**src/rtl/sat_counter.sv**
```systemverilog
// Saturating up-counter with synchronous clear; clear wins over increment.
module sat_counter #(
  parameter int WIDTH = 8
) (
  input  logic             clk,
  input  logic             rst_n,
  input  logic             inc,
  input  logic             clr,
  output logic [WIDTH-1:0] count
);

  logic [WIDTH-1:0] count_reg;

  always_ff @(posedge clk or negedge rst_n) begin
    if (!rst_n) begin
      count_reg <= '0;
    end else if (clr) begin
      count_reg <= '0;
    end else if (inc && (count_reg != {WIDTH{1'b1}})) begin
      count_reg <= count_reg + WIDTH'(1);
    end
  end

  assign count = count_reg;

endmodule

```
**config.mk**
```make
export PLATFORM = asap7
export DESIGN_NAME = sat_counter
export DESIGN_NICKNAME = d
export VERILOG_FILES = /design/src/rtl/sat_counter.sv
export SDC_FILE = /design/constraint.sdc
export NUM_CORES = 1
export LEC_CHECK = 0
export BUFFER_PORTS_ARGS = -buffer_cell BUFx2_ASAP7_75t_R
export CORE_AREA = 2.5 2.5 6.6 6.8
export CORNER = WC
export CTS_BUF_LIST = BUFx16f_ASAP7_75t_R
export DETAILED_ROUTE_END_ITERATION = 7
export DIE_AREA = 0 0 9.1 9.3
export HOLD_SLACK_MARGIN = 6.0
export PLACE_DENSITY = 0.66
export RECOVER_POWER = 50
export SETUP_SLACK_MARGIN = 50.0
export SYNTH_ARGS = -nofsm -noshare
export SYNTH_HDL_FRONTEND = slang
export SYNTH_SLANG_ARGS = --single-unit
```
**constraint.sdc**
```tcl
# times in ps, capacitances in fF
create_clock -name clk -period 925 [get_ports clk]
set_clock_uncertainty 15 [all_clocks]
set_input_delay 185 -clock clk [delete_from_list [all_inputs] [get_ports clk]]
set_output_delay 185 -clock clk [all_outputs]
set_load 1 [all_outputs]
```
# Word-level counts from Yosys, hierarchy flattened
# Index checks and enable logic that the tools add are counted.
# totals
register_bits,8
latchBits,0
ramBits,0
rom_bits,0
inputBits,4
out_inout_bits,8
elab_cells,7
mem_count,0
# op_classes
addsub,1
multipliers,0
n_div,0
magnitude_cmp,0
n_eq_ne,1
n_shift,0
n_mux,2
bitwise_logic,0
reduce_logical,2
# op_table
cell,count
$mux W8,2
$add A8 B1 Y8 const B,1
$ne A8 B8 Y1 const B,1
$reduce_bool A2 Y1,1
$logic_and A1 B1 Y1,1

# Depth between registers and ports, before layout
# Gate-level depths: netlist of run 1.
# logic_depth
ltp_word,4
mapped_depth,6
mapped_depth_nobuf,4

# Worst setup path after synthesis of run 1
# No wires, ideal clock.
# synth_timing
kind,in2reg
start,input port inc
end,"register count_reg[3], in the netlist count[3]"
setup_time_ps,33.0
t_arrival_ps,313.5
required_time_ps,877.0
slack_ps,563.5
path_stages,4
n_path_buf,1
path_cell_list,NAND2x1 > OR2x2 > OA211x2 > BUFx3
# synth_between
elab_chain_cells,2
# synth_lines
element,line,rtl
start: declaration,7,"input logic inc,"
$logic_and A1 B1 Y1,19,end else if (inc && (count_reg != {WIDTH{1'b1}})) begin
$reduce_bool A2 Y1 (no line),--,
end signal: assignment,20,count_reg <= count_reg + WIDTH'(1);
end: declaration,12,logic [WIDTH-1:0] count_reg;
# No other way between the ends.
# A chain may end at the register's enable or synchronous reset.

# Worst setup path in the final report of run 1
# layout_timing
start,"register count_reg[0], in the netlist count[0]"
end,output port count[0]
# layout_rtl
element,line,rtl
end: declaration,9,output logic [WIDTH-1:0] count
# No word-level cell between the ends.

==> results of run 1 <==
layer usage:
metal	wire, um	part of all wire [%]	GRT usage (%)	up-vias
M1	-	-	-	187
M2	47	35	3.73	228
M6	0	0	0	0
M4	13	9.8	1.49	13
M7	0	0	0	-
M5	12	9.0	1.63	0
M3	59	44	3.47	19
per-stage QoR:
| stage | total power, uW | setup WS (ps) | cell area, sq um | utilization [%] | cells |
|---|---|---|---|---|---|
| finish | 28.4 | 488 | 9.59 | 58.5 | 97 |
| floorplan | 6.38 | 564 | 7.26 | - | 56 |
| CTS | 28.7 | 486 | 9.59 | 58.5 | 97 |
| detailed placement | 6.90 | 532 | 8.63 | 52.6 | 94 |
| global route | 29.2 | 480 | 9.59 | 58.5 | 97 |
| global placement | 6.90 | 532 | 8.63 | 52.6 | 94 |
cells by family after synthesis:
| kind of cell | after synthesis |
|---|---|
| flops | 8 |
| xor+xnor | 1 |
| compound gates | 11 |
| other cells | 1 |
| buf+inv | 15 |
| simple gates | 13 |
cells in the final DEF, fill, tap and decap left out:
cell / synthesis / final
OAI21x1: 1 / 1
NAND2x1: 1 / 1
AND2x4: 1 / 1
NOR2x1: 2 / 2
XNOR2x2: 1 / 1
TIEHIx1: 1 / 8
OR4x2: 1 / 1
INVx1: 11 / 11
DFFASRHQNx1: 8 / 8
OR5x1: 1 / 1
NOR3x2: 1 / 1
AND4x2: 1 / 1
AO21x1: 2 / 2
INVx2: 1 / 1
BUFx2: 1 / 11
AOI211x1: 3 / 3
OA211x2: 3 / 3
AOI21x1: 1 / 1
OR3x1: 3 / 3
OA21x2: 1 / 1
OR2x2: 1 / 1
BUFx16f: 0 / 3
AND3x1: 1 / 1
report_power, final:
part	switching [uW]	total (uW)	internal (uW)
sequential	0.374	5.26	4.88
clock	4.12	21.6	17.4
combinational	0.892	1.55	0.586
final timing paths:
| check | startpoint | end | slack (ps) | cells after the start |
|---|---|---|---|---|
| worst max-delay path | count[0] | count[0] | 488 | 2 |
| worst max register to register | count[6] | count[1] | 561 | 4 |
| min in group asynchronous | rst_n | count[0] | 124 | 1 |
| max in group asynchronous | rst_n | count[1] | 756 | 1 |
| worst min register to register | count[7] | count[7] | 78 | 1 |
| worst min-delay path | count[7] | count[7] | 78 | 1 |
final cells by class:
class	count	area, sq um
multi-input cells	25	3.03
well taps	30	0.875
tie cells	8	0.350
flip-flops and latches	8	3.03
inverters	12	0.539
fillers	85	6.81
repair buffers	11	0.802
clock buffers	3	0.962
worst max-delay path: stages (launching register included):
cell and delay, ps:
DFFASRHQNx1 131, INVx1 26, BUFx2 33
==> out/metrics.yaml, run 1 <==
synth_compound_area_share_pct: 19.9
peakVddDrop_mv: 1.13
grt_pass1_vias: 455
fin_crit_sh_pct: 47.3
cts_made_buffers: 3
remaining_drc_errors: 0
async_flop_share_pct: 100
cts_tree: "done"
hpwl_um: 108
hold_violations: 0
cts_setup_buffers: 0
grt_max_degree: 9
cp_max_fo: 6
p_leak_uw: 0.107
synth_cell_types: 24
ys_top_cells_by_area: "DFFASRHQNx1 44%, AOI211x1 7.5%, INVx1 6.9%, OA211x2 5.0%, NOR3x2 4.2%"
largest_reg_flops: 8
cts_resized: 0
ctsHoldBuffers: 0
crit_type: "flop to output pin"
dieArea_sq_um: 84.6
via_per_inst: 4.61
initial_core_util_pct: 42.4
firstDrtPassIters: 2
clockBufferDepth: 2
synth-xor-area-share_pct: 2.31
yosys_warnings: 1
synthAdderAreaFrac_pct: 0
tightest_slew_ps: 113
synthTopCellsByCount: "11 x INVx1, 8 x DFFASRHQNx1, 3 x AOI211x1, 3 x OA211x2, 3 x OR3x1"
area_growth_pct: 37.9
syn_avg_cell_area_sq_um: 0.142
layout-drive-gt1-share_pct: 37.3
cp-start-kind: "flop"
rsz0062_at_grt: "false"
synth.top_cell.area_share_pct: 43.6
drv_cap: 0
grt_pass1_wl_um: 207
outcome: "complete, no violations"
ant_nets: 0
ys_seq_elements: 8
htreeDepth: 1
synth_cells: 49
synthFlopType: "DFFASRHQNx1"
yosys.area.top_type: "DFFASRHQNx1"
yosys.area_share.simple_pct: 21.4
finalMaxSlewViolations: 0
pwr_density_cell_nw_per_um2: 2960
min_path_type: "flop to flop"
slew_headroom_pct: 64.8
fmax_mhz: 2290
cts_sinks: 8
clkSlewWorstSetupHoldPaths_ps: 11
fp.dieH_um: 9.30
synth_comb_area_leader: "simple AND/OR/NAND/NOR gates"
portBuffers: 11
synth_seq_area_share_pct: 43.6
hold_slack_ps: 78.0
fin_nets: 73
totalWireLength_um: 133
rows: 15
core_sq_um: 16.4
clk_latency_ps: 48
syn-cell-area_sq_um: 6.96
cts_root_buf: "BUFx16f"
vias: 447
critical_path_required_ps: 725
yosysMostFrequentCell: "INVx1"
wl_per_cell_um: 1.37
post-route-min-period_ps: 437
die_w_um: 9.10
ioPinCount: 12
gp_congestion: 0.457
worstPathArrival_ps: 237
initialDrtViolationCount: 14
grt_usage_pct: 2.07
antenna_cells: 0
overflow: 0
fin_setup_tns_ps: 0
crit_path_end_kind: "output pin"
setup_viol: 0
Note: power is estimated with default switching activity, not from simulation.
==> inputs of run 2 (changes only) <==
- clock period: 925 -> 435 ps (I/O delays scaled with it)
==> out/metrics.yaml, run 2 (synthesis gave the netlist of run 1 again) <==
outcome: "complete, no violations"
p_int_uw: 48.7  # +110%
grt_pass1_wl_um: 226  # +9.2%
dieArea_sq_um: 84.6  # unchanged
peakVddDrop_mv: 2.34  # +110%
p_leak_uw: 0.107  # unchanged
fin_util_pct: 58.5  # unchanged
critical_path_required_ps: 436  # -289 ps
power_frac_clock_pct: 76.0  # about the same
layout-drive-gt1-share_pct: 37.3  # unchanged
pwr_density_cell_nw_per_um2: 6290  # +110%
crit_family: "simple AND/OR/NAND/NOR gates"
htreeDepth: 1  # unchanged
tightest_slew_ps: 117  # +4.14 ps
regArea_sq_um: 3.03  # unchanged
setup_viol: 0  # unchanged
multi_input_area_sq_um: 3.03  # unchanged
finalMaxSlewViolations: 0  # unchanged
cts_sinks: 8  # unchanged
core_sq_um: 16.4  # unchanged
cts_made_buffers: 3  # unchanged
worstPathArrival_ps: 364  # +127 ps
p_switching_uw: 11.5  # +110%
cp-start-kind: "flop"
final_cell_mix: "11 x INVx1, 11 x BUFx2, 8 x DFFASRHQNx1, 8 x TIEHIx1"
gp_congestion: 0.481  # +5.1%
initial_core_util_pct: 42.4  # unchanged
largest_reg_flops: 8  # unchanged
path_cells: "OR5x1, OA211x2, OR3x1, INVx2"
crit_type: "flop to flop"
cp_slowest_cell: "DFFASRHQNx1"
area_growth_pct: 37.9  # unchanged
portBuffers: 11  # unchanged
clockBufferDepth: 2  # unchanged
grt_usage_pct: 2.17  # +0.10 points
overflow: 0  # unchanged
fin_nets: 73  # unchanged
report.power.total_uw: 60.3  # +110%
hpwl_um: 108  # +0.74%
fmax_mhz: 2760
critPathMaxStageDelay_ps: 111  # -19 ps
cts_resized: 0  # unchanged
fin_setup_tns_ps: 0  # unchanged
clk_latency_ps: 47  # about the same
slew_headroom_pct: 63.5  # -1.3 points
ioPinCount: 12  # unchanged
seqPwrFrac_pct: 18.6  # about the same
post-route-min-period_ps: 363
crit_path_end_kind: "flop"
rows: 15  # unchanged
comb_power_share_pct: 5.4  # about the same
cp_max_fo: 5  # -1
switching_share_pct: 19.1  # +0.13 points
remaining_drc_errors: 0  # unchanged
antenna_cells: 0  # unchanged
wl_per_cell_um: 1.41  # +3.0%
drv_cap: 0  # unchanged
place_inst: 94  # unchanged
grt_pass1_vias: 484  # +6.4%
cts_tree: "done"
firstDrtPassIters: 2  # unchanged
fp.dieH_um: 9.30  # unchanged
via_per_inst: 4.88  # +5.8%
die_w_um: 9.10  # unchanged
cts_root_buf: "BUFx16f"
cts_setup_buffers: 0  # unchanged
initialDrtViolationCount: 14  # unchanged
ant_nets: 0  # unchanged
totalWireLength_um: 137  # +3.0%
fillers: 94  # +11%
rsz0062_at_grt: "false"
critPathBufInv: 1  # -1
fin_crit_sh_pct: 83.4
ctsHoldBuffers: 0  # unchanged
clkSlewWorstSetupHoldPaths_ps: 11  # about the same
min_path_type: "input pin to async pin"
hold_violations: 0  # unchanged
instances_no_fill: 97  # unchanged
vias: 473  # +5.8%
grt_max_degree: 9  # unchanged
## run 2: path summary, 6_finish.rpt
kind	endpoint	slack (ps)	cells after the start	start
worst max-delay path	count[1]	72	4	count[6]
worst min-delay path	count[7]	27	1	rst_n
worst max register to register	count[1]	72	4	count[6]
worst min register to register	count[7]	78	1	count[7]
max in group asynchronous	count[6]	364	1	rst_n
min in group clk	count[7]	51	2	clr
## run 2: power groups by stage
stage / Sequential (uW) / Combinational [uW] / Clock, uW
floorplan: 10.9 / 2.57 / 0
global placement: 11.3 / 3.27 / 0
detailed placement: 11.3 / 3.29 / 0
CTS: 11.2 / 3.32 / 46.2
global route: 11.3 / 3.53 / 47.0
finish: 11.2 / 3.27 / 45.9
## run 2: final cells by class
type	instances	area share, %
inverter	12	5.62
tap	30	9.12
sequential	8	31.6
timing repair buffer	11	8.36
clock buffer	3	10.0
multi-input combinational	25	31.6
tie	8	3.65
## run 2: per-stage QoR
| stage | hold slack (ps) | area [sq um] | setup slack, ps |
|---|---|---|---|
| after floorplan | 43.8 | 7.26 | 79.9 |
| after global placement | 76.1 | 8.63 | 76.3 |
| after detailed placement | 76.1 | 8.63 | 73.0 |
| after CTS | 27.5 | 9.59 | 71.6 |
| after global routing | 27.7 | 9.59 | 64.4 |
| final | 26.6 | 9.59 | 72.3 |
## run 2: routing by layer
layer  global-route usage [%]  vias up  wire (um)
M3                       4.00       23         67
M1                          -      187          -
M5                      0.860        0          7
M7                          0        -          0
M6                          0        0          0
M2                       4.24      252         46
M4                       1.54       11         16
==> inputs of run 3 (changes only) <==
- ABC_AREA: not set -> 1
- CORE_AREA: 2.5 2.5 6.6 6.8 -> not set
- CORE_MARGIN: not set -> 2.5
- CORE_UTILIZATION: not set -> 54
- DIE_AREA: 0 0 9.1 9.3 -> not set
- PLACE_DENSITY: 0.66 -> 0.79
- clock period: 435 -> 360 ps (I/O delays scaled with it)
==> out/metrics.yaml, run 3 <==
outcome: "complete, no violations"
initial_core_util_pct: 58.3  # +16 points
cts_root_buf: "BUFx16f"
cts_tree: "done"
ant_nets: 0  # unchanged
rows: 14  # -1
cts_sinks: 8  # unchanged
via_per_inst: 5.29  # +8.6%
gp_congestion: 0.518  # +7.8%
cp_slowest_cell: "DFFASRHQNx1"
cts_made_buffers: 3  # unchanged
ys_seq_elements: 8  # unchanged
crit_family: "simple AND/OR/NAND/NOR gates"
ioPinCount: 12  # unchanged
clkSlewWorstSetupHoldPaths_ps: 11  # about the same
routed.top_layer: "M5"
largest_reg_flops: 8  # unchanged
finalMaxSlewViolations: 0  # unchanged
layout-drive-gt1-share_pct: 48.5  # +11 points
yosys.area.top_type: "DFFASRHQNx1"
critical_path_required_ps: 360  # -77 ps
clockBufferDepth: 2  # unchanged
m3_length_um: 104  # +55%
vias: 683  # +44%
cp_max_fo: 4  # -1
tightest_slew_ps: 81.9  # -34.8 ps
final_cell_mix: "16 x BUFx2, 11 x BUFx3, 8 x DFFASRHQNx1, 8 x TIEHIx1, 7 x NOR2x1"
rsz0062_at_grt: "true"
fp.dieH_um: 9.01  # -3.1%
overflow: 0  # unchanged
setup_viol: 0  # unchanged
dieArea_sq_um: 81.2  # -4.1%
die_w_um: 9.01  # -0.98%
syn_avg_cell_area_sq_um: 0.134  # -5.8%
path_cells: "NOR2x2, BUFx2, AND2x2, NOR3x1, NAND2x1, NAND2x2"
drv_cap: 0  # unchanged
dr_wl_m4_um: 21  # +31%
critPathMaxStageDelay_ps: 100  # -12 ps
crit_type: "flop to flop"
clk_latency_ps: 48  # about the same
synth_cell_types: 19  # -21%
worstPathArrival_ps: 330  # -34 ps
remaining_drc_errors: 0  # unchanged
fin_setup_tns_ps: 0  # unchanged
cp-start-kind: "flop"
slew_headroom_pct: 74.4  # +11 points
critPathBufInv: 1  # unchanged
synth_seq_area_share_pct: 34.9  # -8.7 points
fmax_mhz: 3020  # +9.7%
core_sq_um: 14.9  # -9.2%
post-route-min-period_ps: 331  # -32.0 ps
hold_violations: 0  # unchanged
synth.top_cell.area_share_pct: 34.9  # -8.7 points
initialDrtViolationCount: 2  # -12
antenna_cells: 0  # unchanged
synthTopCellsByCount: "10 x INVx1, 8 x DFFASRHQNx1, 7 x NOR2x1"
report.power.total_uw: 80.4  # +33%
crit_path_end_kind: "flop"
grt_max_degree: 9  # unchanged
ys_top_cells_by_area: "DFFASRHQNx1 35%, OAI21x1 8.1%, NOR2x1 7.0%, NAND3x1 5.5%, AOI21x1 5.4%"
grt_pass1_wl_um: 314  # +39%
synthFlopType: "DFFASRHQNx1"
area_growth_pct: 49.0
fin_util_pct: 86.9  # +28 points
final_common_cell: "BUFx2"
wl_per_cell_um: 1.56  # +10%
p_leak_uw: 0.156  # +46%
grt_pass1_vias: 684  # +41%
grt_usage_pct: 3.22  # +1.1 points
firstDrtPassIters: 3  # +1
hpwl_um: 134  # +24%
synth_cells: 65  # +33%
r2r_setup_slack_ps: 29  # -43 ps
htreeDepth: 1  # unchanged
pwr_density_cell_nw_per_um2: 6210  # -1.3%
min_path_type: "input pin to async pin"
yosys_warnings: 1  # unchanged
fin_nets: 107  # +47%
m2Wirelength_um: 65  # +41%
syn-cell-area_sq_um: 8.69  # +25%
fin_crit_sh_pct: 91.9  # +8.5 points
peakVddDrop_mv: 2.85  # +22%
async_flop_share_pct: 100  # unchanged
yosysMostFrequentCell: "INVx1"
totalWireLength_um: 201  # +47%
portBuffers: 11  # unchanged
-- run 3: changes by cell type after synthesis, sizes merged, moves of 2 or more --
| cell | previous run | this run |
|---|---|---|
| OA211 | 3 | 0 |
| NOR2 | 2 | 9 |
| AOI21 | 1 | 4 |
| NAND3 | 0 | 3 |
| AND2 | 1 | 4 |
| AO21 | 2 | 0 |
| OAI21 | 1 | 6 |
| NAND2 | 1 | 8 |
| OR3 | 3 | 1 |
| BUF | 3 | 1 |
-- run 3: final cells by class --
cell class / instances / area, sq um
Sequential cell: 8 / 3.03
Timing Repair Buffer: 27 / 2.13
Fill cell: 60 / 1.95
Inverter: 12 / 0.612
Tie cell: 8 / 0.350
Multi-Input combinational cell: 43 / 5.04
Clock buffer: 3 / 0.962
Tap cell: 28 / 0.816
-- run 3: path summary, 6_finish.rpt --
path	start	cells past startpoint	to
max in group asynchronous	rst_n	1	count[0]
setup reg to reg	count[1]	6	count[2]
hold reg to reg	count[7]	1	count[7]
hold / removal	rst_n	1	count[1]
min in group clk	clr	2	count[7]
setup / recovery	count[1]	6	count[2]
-- run 3: what timing repair did --
item	in CTS	in global routing
setup buffers	10	2
endpoints found under the setup margin	9	13
gates resized for setup	10	5
hold buffers	0	0
pin swaps	12	6
-- run 3: power breakdown --
part | total, uW | internal [uW] | switching, uW
combinational | 10.6 | 4.59 | 5.91
sequential | 14.3 | 13.5 | 0.836
clock | 55.4 | 44.8 | 10.6
total | 80.4 | 62.9 | 17.3
-- run 3: layer usage --
metal	track usage (%)	vias to the layer above
M6	0	0
M2	5.50	371
M5	1.35	0
M1	-	270
M4	1.95	12
M3	6.89	30
M7	0	-
-- run 3: stage by stage --
| step | setup slack (ps) | hold WS (ps) | area, sq um | instances |
|---|---|---|---|---|
| after floorplan | 17.9 | 28.8 | 9.05 | 72 |
| after global placement | 25.9 | 60.8 | 10.9 | 114 |
| after detailed placement | 25.3 | 60.9 | 10.9 | 114 |
| after CTS | 38.4 | 11.5 | 12.8 | 127 |
| after global routing | 19.5 | 12.6 | 12.9 | 129 |
| final | 29.3 | 10.8 | 12.9 | 129 |
-- run 3: cell families (layout without fill, tap and decap cells) --
family / after synthesis / count (layout) / share of synthesized area, %
buffers and inverters: 13 / 42 / 7.21
AOI/OAI and AO/OA: 15 / 15 / 22.5
and+or+nand+nor: 28 / 28 / 34.9
other: 1 / 8 / 0.503
DFF: 8 / 8 / 34.9
-- run 3: worst reg2reg max path, delay by kind of cell (launching register included) --
kind          cells  stage delay, ps
simple gates      5             139
flops             1             100
buf+inv           1              45
